`src/rtl/imm_const_loader.sv`:
```
// imm_const_loader: emits the shortest addi/orhi/ori sequence that loads a 32-bit constant into rB
module imm_const_loader #(
  parameter logic [5:0] OP_ADDI = 6'h04,
  parameter logic [5:0] OP_ORHI = 6'h34,
  parameter logic [5:0] OP_ORI  = 6'h14
) (
  input  logic        clock,
  input  logic        reset,
  input  logic        in_valid,
  output logic        in_ready,
  input  logic [31:0] const_in,
  input  logic [4:0]  dest_reg,
  output logic        out_valid,
  input  logic        out_ready,
  output logic [31:0] inst_word,
  output logic        inst_last,
  output logic        drop
);
  typedef enum logic [1:0] {IDLE, EMIT1, EMIT2} state_t;
  state_t state;
  logic [31:0] val;
  logic [4:0] dst;
  logic two;
  logic fits, hi_zero, lo_zero, two_in;
  logic [15:0] imm1;
  logic [5:0] op1;
  logic [31:0] word1, word2;
  always_comb begin
    fits = &const_in[31:15] || ~|const_in[31:15];
    hi_zero = ~|const_in[31:16];
    lo_zero = ~|const_in[15:0];
    two_in = !fits && !hi_zero && !lo_zero;
    imm1 = (fits || hi_zero) ? const_in[15:0] : const_in[31:16];
    op1 = fits ? OP_ADDI : lo_zero ? OP_ORHI : hi_zero ? OP_ORI : OP_ORHI;
    word1 = {5'd0, dest_reg, imm1, op1};
    word2 = {dst, dst, val[15:0], OP_ORI};
  end
  always_ff @(posedge clock) begin
    if (reset) begin
      state <= IDLE;
      in_ready <= 1'b1;
      out_valid <= 1'b0;
      inst_word <= '0;
      inst_last <= 1'b0;
      drop <= 1'b0;
      val <= '0;
      dst <= '0;
      two <= 1'b0;
    end else begin
      drop <= 1'b0;
      case (state)
        IDLE: if (in_valid) begin
          val <= const_in;
          dst <= dest_reg;
          two <= two_in;
          if (dest_reg != 5'd0) begin
            state <= EMIT1;
            in_ready <= 1'b0;
            out_valid <= 1'b1;
            inst_word <= word1;
            inst_last <= !two_in;
          end else drop <= 1'b1;
        end
        EMIT1: if (out_ready) begin
          if (two) begin
            state <= EMIT2;
            inst_word <= word2;
            inst_last <= 1'b1;
          end else begin
            state <= IDLE;
            in_ready <= 1'b1;
            out_valid <= 1'b0;
            inst_word <= '0;
            inst_last <= 1'b0;
          end
        end
        EMIT2: if (out_ready) begin
          state <= IDLE;
          in_ready <= 1'b1;
          out_valid <= 1'b0;
          inst_word <= '0;
          inst_last <= 1'b0;
        end
        default: state <= IDLE;
      endcase
    end
  end
endmodule

```
`config.mk`:
```
export PLATFORM = ihp-sg13g2
export DESIGN_NAME = imm_const_loader
export DESIGN_NICKNAME = d
export VERILOG_FILES = /design/src/rtl/imm_const_loader.sv
export SDC_FILE = /design/constraint.sdc
export NUM_CORES = 1
export LEC_CHECK = 0
export ABC_AREA = 1
export BUFFER_PORTS_ARGS = -buffer_cell sg13g2_buf_2
export CORE_ASPECT_RATIO = 1.4
export CORE_MARGIN = 24
export CORE_UTILIZATION = 46
export DETAILED_ROUTE_END_ITERATION = 8
export GPL_ROUTABILITY_DRIVEN = 0
export GPL_TIMING_DRIVEN = 0
export PLACE_DENSITY = 0.72
export SYNTH_ARGS = -nofsm -noshare
export SYNTH_HDL_FRONTEND = slang
export SYNTH_SLANG_ARGS = --single-unit
```
`constraint.sdc`:
```
create_clock -name clock -period 3.2 [get_ports clock]
set_clock_uncertainty 0.2 [all_clocks]
set_input_delay 0.64 -clock clock [delete_from_list [all_inputs] [get_ports clock]]
set_output_delay 0.64 -clock clock [all_outputs]
set_load 0.03 [all_outputs]
```
==> run summary, run 1 <==
Post-route DRC: 0
#FFs+latches synth: 57
post-synthesis simple-gate area fraction: 0.252
Worst IR Drop VDD: 0.00352 V
initial core utilization: 0.473
Metal4 routed WL: 670 microns
Hold Crit Class: flop to flop
global-route wire length before repair: 21.3 mm
Final setup viols: 0
Setup WS pre-CTS: 0.922 ns
Longest Clk Path Bufs: 2
post-route minimum period: 1.94 ns
mux cell area share after synthesis: 0
Netlist cell types: 22
post-layout util: 0.612
final instance area: 7400 sq um
Compound-Gate Fraction of Synth Area: 0.162
Post-CTS Setup Bufs: 0
drt total wl: 13.7 mm
max-fanout violation count: 1
Tap Cells: 0
Warnings, synthesis: 1
final hold vios: 0
Initial DRC Count: 210
CP most frequent cell: nand2_1
Final Max Slew Viols: 0
crit share post-route: 0.607
crit path max fanout: 8
Post-CTS Resized: 0
Metal3 Routed Length: 5.40 mm
cts hold-fix bufs: 0
CTS H-tree lvls: 4
CTS tree: done
WL Metal2: 7.61 mm
vias per cell: 5.35
Tot Pwr: 2.02 mW
area added between synthesis and finish: 29.4%
Pwr Density: 273 nW/um^2
xor/xnor cell area share of the yosys netlist: 0
Post-DP HPWL: 11.2 mm
cell taking the most area after synthesis: dfrbpq_1
register area share after synthesis: 0.488
Avg WL per Cell: 23.1 microns
Buffers on Ports: 73
Die H: 180 microns
largest family of logic cells by synthesized area: simple AND/OR/NAND/NOR gates
placed cells: 569
status: complete, but fails checks
Placed Area: 6970 sq um
synth top area cells: dfrbpq_1 (49%), a21oi_1 (9.4%), nand2_1 (8.0%)
core footprint: 12100 sq um
die area: 25600 sq um
initial antenna violation count: 0
Mapped Avg Cell Area: 13.8 sq um
Die Width: 142 microns
violated checks: max-fanout violations
CP arrival: 1.95 ns
top cell type's share of synthesized area: 0.488
WP data required: 3.21 ns
Worst-path clk slew: 0.03 ns
startpoint types: input pin
Routed Antenna Nets: 0
Max Fclk: 514 MHz
most common cell in the netlist: nand2_1
top post-synthesis cells by count: nand2_1 (63), a21oi_1 (59), dfrbpq_1 (57)
LEAKAGE: 327 nW
Root Buffer: buf_4
FILL cells: 680
fin nets: 629
crit end category: flop
pin count of the biggest net entering global routing: 17
routed vias: 3175
DRT Pass-1 Iters: 4
Setup WS post-layout: 1.26 ns
Synth Flop Type: dfrbpq_1
GR Overflow Total: 0
Tightest Pin Transition: 0.223 ns
unrepaired setup endpoints after global routing: false
fraction of layout cells with a size suffix above 1: 0.175
clock latency on the worst-skew pair: 0.33 ns
Non-Filler Instances: 593
I/O Pins: 77
crit-path cells: buf_2, nor2_1, nand3_1, nand2_1, nand2_1, nand3_1, buf_8, buf_1, buf_4, buf_1, nand2b_1, nand2_1, a21oi_1
Total GRT Usage: 0.0779
crit path kind: input pin to flop
max_slew headroom: 0.911
crit-path max cell delay: 0.20 ns
vias in the first global route: 3164
clk sink count: 57
final hold slack: 0.0861 ns
Site Rows: 34
CP max-delay cell: buf_1
Total Neg Setup Slack: 0 ns
Num CTS Buffers: 17
Post-Syn Area: 5720 sq um
diode count: 0
Syn Inst Count: 415
maxcap violations: 0
[final timing paths]
check	from	slack [ns]	depth (start not counted)	end
worst min register to register	inst_word[30]	0.09	2	inst_word[30]
worst min-delay path	inst_word[30]	0.09	2	inst_word[30]
worst max register to register	state[0]	1.28	13	inst_word[19]
worst max-delay path	dest_reg[1]	1.26	13	inst_word[19]
[routing by layer]
layer	GRT usage	part of all wire	up-vias
Metal1	-	-	1683
Metal2	0.218	0.56	1398
Metal3	0.107	0.39	94
Metal4	0	0.049	0
Metal5	0	0	-
[area by class of cell]
class	instances	area [sq um]	share of cell area
plain buffers	24	247	0.0333
clock buffers	17	392	0.0530
clock inverters	7	38.1	0.00515
inverters	53	299	0.0405
multi-input cells	279	2370	0.320
flip-flops and latches	57	2790	0.377
tie cells	60	435	0.0589
repair buffers	96	829	0.112
[flip-flops by register name, summed over array words and instances, names as in the netlist]
name and flops:
inst_word 29, val 16, dst 5, state 2, drop 1, in_ready 1, inst_last 1, out_valid 1
two 1
[kinds of logic (layout without fill, tap and decap cells)]
| family | after synthesis | in the layout |
|---|---|---|
| flip-flops | 57 | 57 |
| other | 2 | 60 |
| AND/OR/NAND/NOR | 177 | 177 |
| AO/OA/AOI/OAI | 102 | 102 |
| buffers and inverters | 77 | 197 |
[report_power, final]
| group | switching, mW | total (mW) | internal [mW] |
|---|---|---|---|
| clock network | 0.215 | 0.598 | 0.382 |
| logic | 0.211 | 0.334 | 0.123 |
| registers | 0.0238 | 1.09 | 1.06 |
[cells in the final DEF, fill, tap and decap left out]
cell type,n
nor2b_1,7
nand3b_1,1
tiehi,57
tielo,3
buf_1,40
dfrbpq_1,57
nor2_1,41
or2_1,1
buf_2,74
nand2_2,2
nand4_1,6
o21ai_1,43
nand2_1,63
nor3_1,7
nand2b_1,16
nor2_2,3
buf_8,19
a21oi_1,59
inv_1,58
buf_4,4
inv_4,2
nand3_1,30
[critical path, delay by kind of cell]
kind | cells | cell delay (ns)
buf+inv | 5 | 0.71
simple gates | 7 | 0.56
compound gates | 1 | 0.04
(Power assumes the default switching activity.)
==> run 2, diff against run 1 <==
Clock period 3.2 ns to 1.9 ns, I/O delays scaled along.
==> run 2 against run 1 <==
- the flow still finishes with violations (max-fanout violations)
- sequential share of layout area decreased by 0.28 points
- worst setup slack got worse by 1.1 ns
- sequential power increased by 68%
- register-to-register slack got worse by 1.1 ns
- via count increased by 0.88%
- cell count increased by 1.2%
- core utilization increased by 0.45 points
- largest power group unchanged
==> run summary, run 2 (same netlist as run 1, synthesis figures left out) <==
status: complete, but fails checks
violated checks: max-fanout violations
max-fanout violation count: 1 (unchanged)
Buf/Inv on CP: 7 (+2)
Worst IR Drop VDD: 0.00593 V (+68%)
Die H: 180 microns (unchanged)
Final Max Slew Viols: 0 (unchanged)
die area: 25600 sq um (unchanged)
WP data required: 1.90 ns (-1.31 ns)
unrepaired setup endpoints after global routing: false
GRT Metal2 Usage: 0.218 (-0.000550)
Total GRT Usage: 0.0778 (-0.000120)
commonest cells after routing, fill and taps aside: buf_2 (76), nand2_1 (63), a21oi_1 (59)
crit-path cells: nand2_2, inv_1, nor2_2, inv_4, nor2_2, inv_1, nand3_1, buf_8, buf_2, buf_4, buf_1, a21oi_1, a21oi_1
crit end category: flop
CP max-delay cell: dfrbpq_1
final hold vios: 0 (unchanged)
R2R Setup Slk: 0.17 ns (-1.11 ns)
Worst Reg-to-Reg Cells: 13 (unchanged)
Tightest Pin Transition: 0.206 ns (-0.0172 ns)
routed vias: 3203 (+0.88%)
CTS tree: done
Tot Pwr: 3.41 mW (+69%)
initial antenna violation count: 0 (unchanged)
Hold Crit Class: input pin to flop
crit share post-route: 0.913
capture point of the worst reg-to-reg path: inst_word[6]
Post-DP HPWL: 11.2 mm (unchanged)
Metal4 Use GR: 0 (unchanged)
Metal3 usage: 0.107 (unchanged)
crit path max fanout: 8 (unchanged)
area added between synthesis and finish: 30.3%
Largest regs: inst_word: 29 flops, val: 16 flops, dst: 5 flops
final hold slack: 0.0308 ns (-0.0553 ns)
I/O Pins: 77 (unchanged)
Die Width: 142 microns (unchanged)
Avg WL per Cell: 23.0 microns (-0.41%)
Root Buffer: buf_4
fraction of layout cells with a size suffix above 1: 0.177 (+0.00129)
CTS H-tree lvls: 4 (unchanged)
Num CTS Buffers: 17 (unchanged)
Setup WS post-layout: 0.166 ns (-1.09 ns)
Final setup viols: 0 (unchanged)
GR Overflow Total: 0 (unchanged)
Setup WS pre-CTS: -0.118 ns (-1.04 ns)
Crit path max-delay family: buffers and inverters
diode count: 0 (unchanged)
post-layout util: 0.616 (+0.00450)
pin count of the biggest net entering global routing: 17 (unchanged)
max_slew headroom: 0.918 (+0.00684)
final instance area: 7450 sq um (+0.74%)
placed cells: 569 (unchanged)
Tap Cells: 0 (unchanged)
max reg flops: 29 (unchanged)
initial core utilization: 0.473 (unchanged)
crit-path max cell delay: 0.22 ns (+0.02 ns)
busiest layer in global routing: Metal2
post-route minimum period: 1.73 ns
min-delay src: reset
fin nets: 636 (+1.1%)
startpoint types: flop
Placed Area: 6970 sq um (unchanged)
Site Rows: 34 (unchanged)
Longest Clk Path Bufs: 2 (unchanged)
vias in the first global route: 3162 (-0.063%)
Hold Path Depth: 2 (unchanged)
leading cell type in the layout, fill and taps excluded: buf_2
Max Fclk: 577 MHz
Total Neg Setup Slack: 0 ns (unchanged)
maxcap violations: 0 (unchanged)
vias per cell: 5.34 (-0.30%)
Non-Filler Instances: 600 (+1.2%)
r2r startpoint: state[0]
DRT Pass-1 Iters: 4 (unchanged)
Reg with most FFs: inst_word
Buffers on Ports: 73 (unchanged)
Hold Path Sink: state[0]
LEAKAGE: 325 nW (-0.67%)
Post-route DRC: 0 (unchanged)
clock latency on the worst-skew pair: 0.33 ns (about the same)
Routed Antenna Nets: 0 (unchanged)
Initial DRC Count: 207 (-1.4%)
core footprint: 12100 sq um (unchanged)
Pwr Density: 458 nW/um^2 (+68%)
clk sink count: 57 (unchanged)
CP arrival: 1.73 ns (-0.22 ns)
global-route wire length before repair: 21.3 mm (about the same)
crit path kind: flop to flop
Worst-path clk slew: 0.03 ns (about the same)
drt total wl: 13.8 mm (+0.77%)
[run 2: cell count changes in the layout (fill, tap and decap cells not counted), sizes merged]
cell	delta
buf	+7
[run 2: worst max path at each step]
| stage | from | slack (ns) | to | depth (start not counted) |
|---|---|---|---|---|
| after CTS | state[0] | 0.09 | inst_word[19] | 13 |
| after detailed placement | dest_reg[1] | -0.12 | inst_word[19] | 13 |
| after global routing | state[1] | 0.03 | inst_word[23] | 14 |
| final | state[0] | 0.17 | inst_word[6] | 13 |
| after global placement | const_in[20] | 0.24 | inst_word[14] | 10 |
| after floorplan | const_in[26] | 0.50 | inst_word[11] | 9 |
[run 2: final cells by class]
class / instances / area, sq um
clock buffers: 17 / 392
tie cells: 60 / 435
multi-input cells: 279 / 2370
flip-flops and latches: 57 / 2790
repair buffers: 103 / 884
clock inverters: 7 / 38.1
fillers: 677 / 4640
plain buffers: 24 / 247
inverters: 53 / 299
[run 2: report_power, final]
group	internal (mW)	switching [mW]
Clock	0.644	0.365
Combinational	0.214	0.358
Sequential	1.79	0.0403
Total	2.65	0.763
[run 2: timing repair]
| item | CTS | global route |
|---|---|---|
| endpoints found under the setup margin | 6 | 16 |
| setup buffers | 0 | 7 |
| resized for setup | 1 | 1 |
| pin swaps | 0 | 1 |
| hold buffers | 0 | 0 |
[run 2: worst reg2reg max path: cells and delay by family (launching register included)]
family	cells	stage delay, ns
AOI/OAI and AO/OA	2	0.17
buffers and inverters	7	0.69
and+or+nand+nor	4	0.32
DFF	1	0.22
[run 2: layer usage]
metal | wire length, microns | vias to the layer above
Metal1 | - | 1695
Metal2 | 7600 | 1412
Metal3 | 5440 | 96
Metal4 | 741 | 0
Metal5 | 0 | -
==> run 3, diff against run 2 <==
Settings changed: GPL_TIMING_DRIVEN 0 to unset.
==> run 3 against run 2 <==
- the flow still finishes with violations (max-fanout violations)
- combinational power shrank 7.9%
- worst hold slack gained 0.023 ns
- total power shrank 1.3%
- cell area shrank 2.3%
- core utilization shrank 1.4 points
- die area is the same
- via count shrank 3.9%
- count of clock-buffer cells in the layout is the same
- clock power is essentially flat
- sequential share of layout area grew 0.88 points
- wire length shrank 5.2%
- cell count shrank 2.7%
- highest routed layer unchanged
==> run summary, run 3 (same netlist as run 1, synthesis figures left out) <==
diode count: 0 (unchanged)
Die Width: 142 microns (unchanged)
initial antenna violation count: 0 (unchanged)
Metal3 usage: 0.0988 (-0.00812)
clock network power share: 0.299 (+0.003)
clk sink count: 57 (unchanged)
Die H: 180 microns (unchanged)
Gate power share: 0.156 (-0.011)
Initial DRC Count: 229 (+11%)
fraction of layout cells with a size suffix above 1: 0.173 (-0.00372)
Worst-path clk slew: 0.03 ns (about the same)
Internal: 2.62 mW (-1.0%)
Total GRT Usage: 0.0749 (-0.00283)
r2r startpoint: state[1]
post-layout util: 0.602 (-0.0141)
Non-Filler Instances: 584 (-2.7%)
Root Buffer: buf_4
Hold Crit Class: input pin to flop
placed cells: 559 (-1.8%)
Longest Clk Path Bufs: 2 (unchanged)
commonest cells after routing, fill and taps aside: buf_2 (76), nand2_1 (63), a21oi_1 (59)
cts hold-fix bufs: 1 (+1)
clock latency on the worst-skew pair: 0.33 ns (about the same)
drt total wl: 13.1 mm (-5.2%)
Sw Pwr: 0.747 mW (-2.1%)
CTS tree: done
Avg WL per Cell: 22.4 microns (-2.6%)
unrepaired setup endpoints after global routing: false
capture point of the worst reg-to-reg path: inst_word[18]
final hold vios: 0 (unchanged)
Site Rows: 34 (unchanged)
Tightest Pin Transition: 0.195 ns (-0.0113 ns)
max-fanout violation count: 1 (unchanged)
Final Max Slew Viols: 0 (unchanged)
fin nets: 620 (-2.5%)
post-route minimum period: 1.56 ns (-0.174 ns)
max_slew headroom: 0.922 (+0.00449)
min-delay src: const_in[14]
crit path max fanout: 8 (unchanged)
Num CTS Buffers: 17 (unchanged)
crit end category: flop
Worst Reg-to-Reg Cells: 11 (-2)
Largest regs: inst_word: 29 flops, val: 16 flops, dst: 5 flops
GRT Metal2 Usage: 0.215 (-0.00312)
Setup WS post-layout: 0.340 ns (+0.174 ns)
vias in the first global route: 3163 (+0.032%)
I/O Pins: 77 (unchanged)
R2R Setup Slk: 0.34 ns (+0.17 ns)
busiest layer in global routing: Metal2
Final setup viols: 0 (unchanged)
maxcap violations: 0 (unchanged)
Tap Cells: 0 (unchanged)
Worst IR Drop VDD: 0.00527 V (-11%)
leading cell type in the layout, fill and taps excluded: buf_2
FILL cells: 702 (+3.7%)
CP arrival: 1.56 ns (-0.17 ns)
Post-CTS Setup Bufs: 0 (unchanged)
CTS H-tree lvls: 4 (unchanged)
DRT Pass-1 Iters: 4 (unchanged)
crit share post-route: 0.821 (-0.0918)
core footprint: 12100 sq um (unchanged)
pin count of the biggest net entering global routing: 17 (unchanged)
Critical Path Source: state[1]
Reg with most FFs: inst_word
status: complete, but fails checks
vias per cell: 5.27 (-1.3%)
GR Overflow Total: 0 (unchanged)
startpoint types: flop
Buffers on Ports: 73 (unchanged)
Switching Fraction: 0.222 (-0.00198)
Post-DP HPWL: 10.8 mm (-3.9%)
routed vias: 3078 (-3.9%)
Hold Path Depth: 3 (+1)
initial core utilization: 0.473 (unchanged)
area added between synthesis and finish: 27.3%
Setup WS pre-CTS: 0.187 ns (+0.305 ns)
Total Neg Setup Slack: 0 ns (unchanged)
Metal4 Use GR: 0.000734 (+0.000734)
violated checks: max-fanout violations
Post-route DRC: 0 (unchanged)
LEAKAGE: 329 nW (+1.0%)
WP data required: 1.90 ns (about the same)
Post-CTS Resized: 0 (-1)
Max Fclk: 641 MHz (+11%)
crit path kind: flop to flop
Hold Path Sink: val[14]
Pwr Density: 463 nW/um^2 (+1.1%)
Routed Antenna Nets: 0 (unchanged)
die area: 25600 sq um (unchanged)
Seq pwr share: 0.544 (+0.007)
global-route wire length before repair: 20.7 mm (-2.6%)
max reg flops: 29 (unchanged)
-- run 3: worst max path at each step --
stage                                to  slack (ns)  depth (start not counted)
final                     inst_word[18]        0.34                         11
after global routing      inst_word[18]        0.16                         11
after CTS                 inst_word[18]        0.32                         11
after detailed placement   inst_word[6]        0.19                         11
after global placement     inst_word[6]        0.23                         11
after floorplan           inst_word[11]        0.50                          9
-- run 3: layer usage --
metal | part of all wire | routed length (microns)
Metal2 | 0.58 | 7520
Metal3 | 0.38 | 5010
Metal4 | 0.041 | 537
Metal5 | 0 | 0
-- run 3: critical path, cell delays in order, from the launching register on --
cell and delay [ns]:
dfrbpq_1 0.21, nor2_2 0.13, nor2_2 0.08, inv_4 0.06, nor2_2 0.05, inv_1 0.04
nand3_1 0.18, buf_4 0.15, buf_1 0.14, nand2b_1 0.07, nand2_1 0.05, a21oi_1 0.08
-- run 3: cell type report --
type / count / area, sq um / area share
Inverter: 53 / 299 / 0.0411
Tie cell: 60 / 435 / 0.0598
Multi-Input combinational cell: 279 / 2370 / 0.325
Timing Repair Buffer: 111 / 960 / 0.132
Sequential cell: 57 / 2790 / 0.383
Clock buffer: 17 / 392 / 0.0538
Clock inverter: 7 / 38.1 / 0.00523
-- run 3: power groups by stage --
stage,logic (mW),clock network [mW],registers (mW)
after CTS,0.531,1.03,1.84
after global routing,0.591,1.08,1.85
final,0.527,1.01,1.83
after floorplan,0.275,0,1.92
after detailed placement,0.527,0,1.85
after global placement,0.517,0,1.85
-- run 3: through the flow --
stage	hold WS (ns)	total power [mW]	area, sq um
CTS	0.0427	3.40	7280
detailed placement	0.0770	2.38	6840
finish	0.0535	3.37	7280
floorplan	0.0693	2.19	6140
global route	0.0384	3.52	7280
global placement	0.0751	2.37	6840
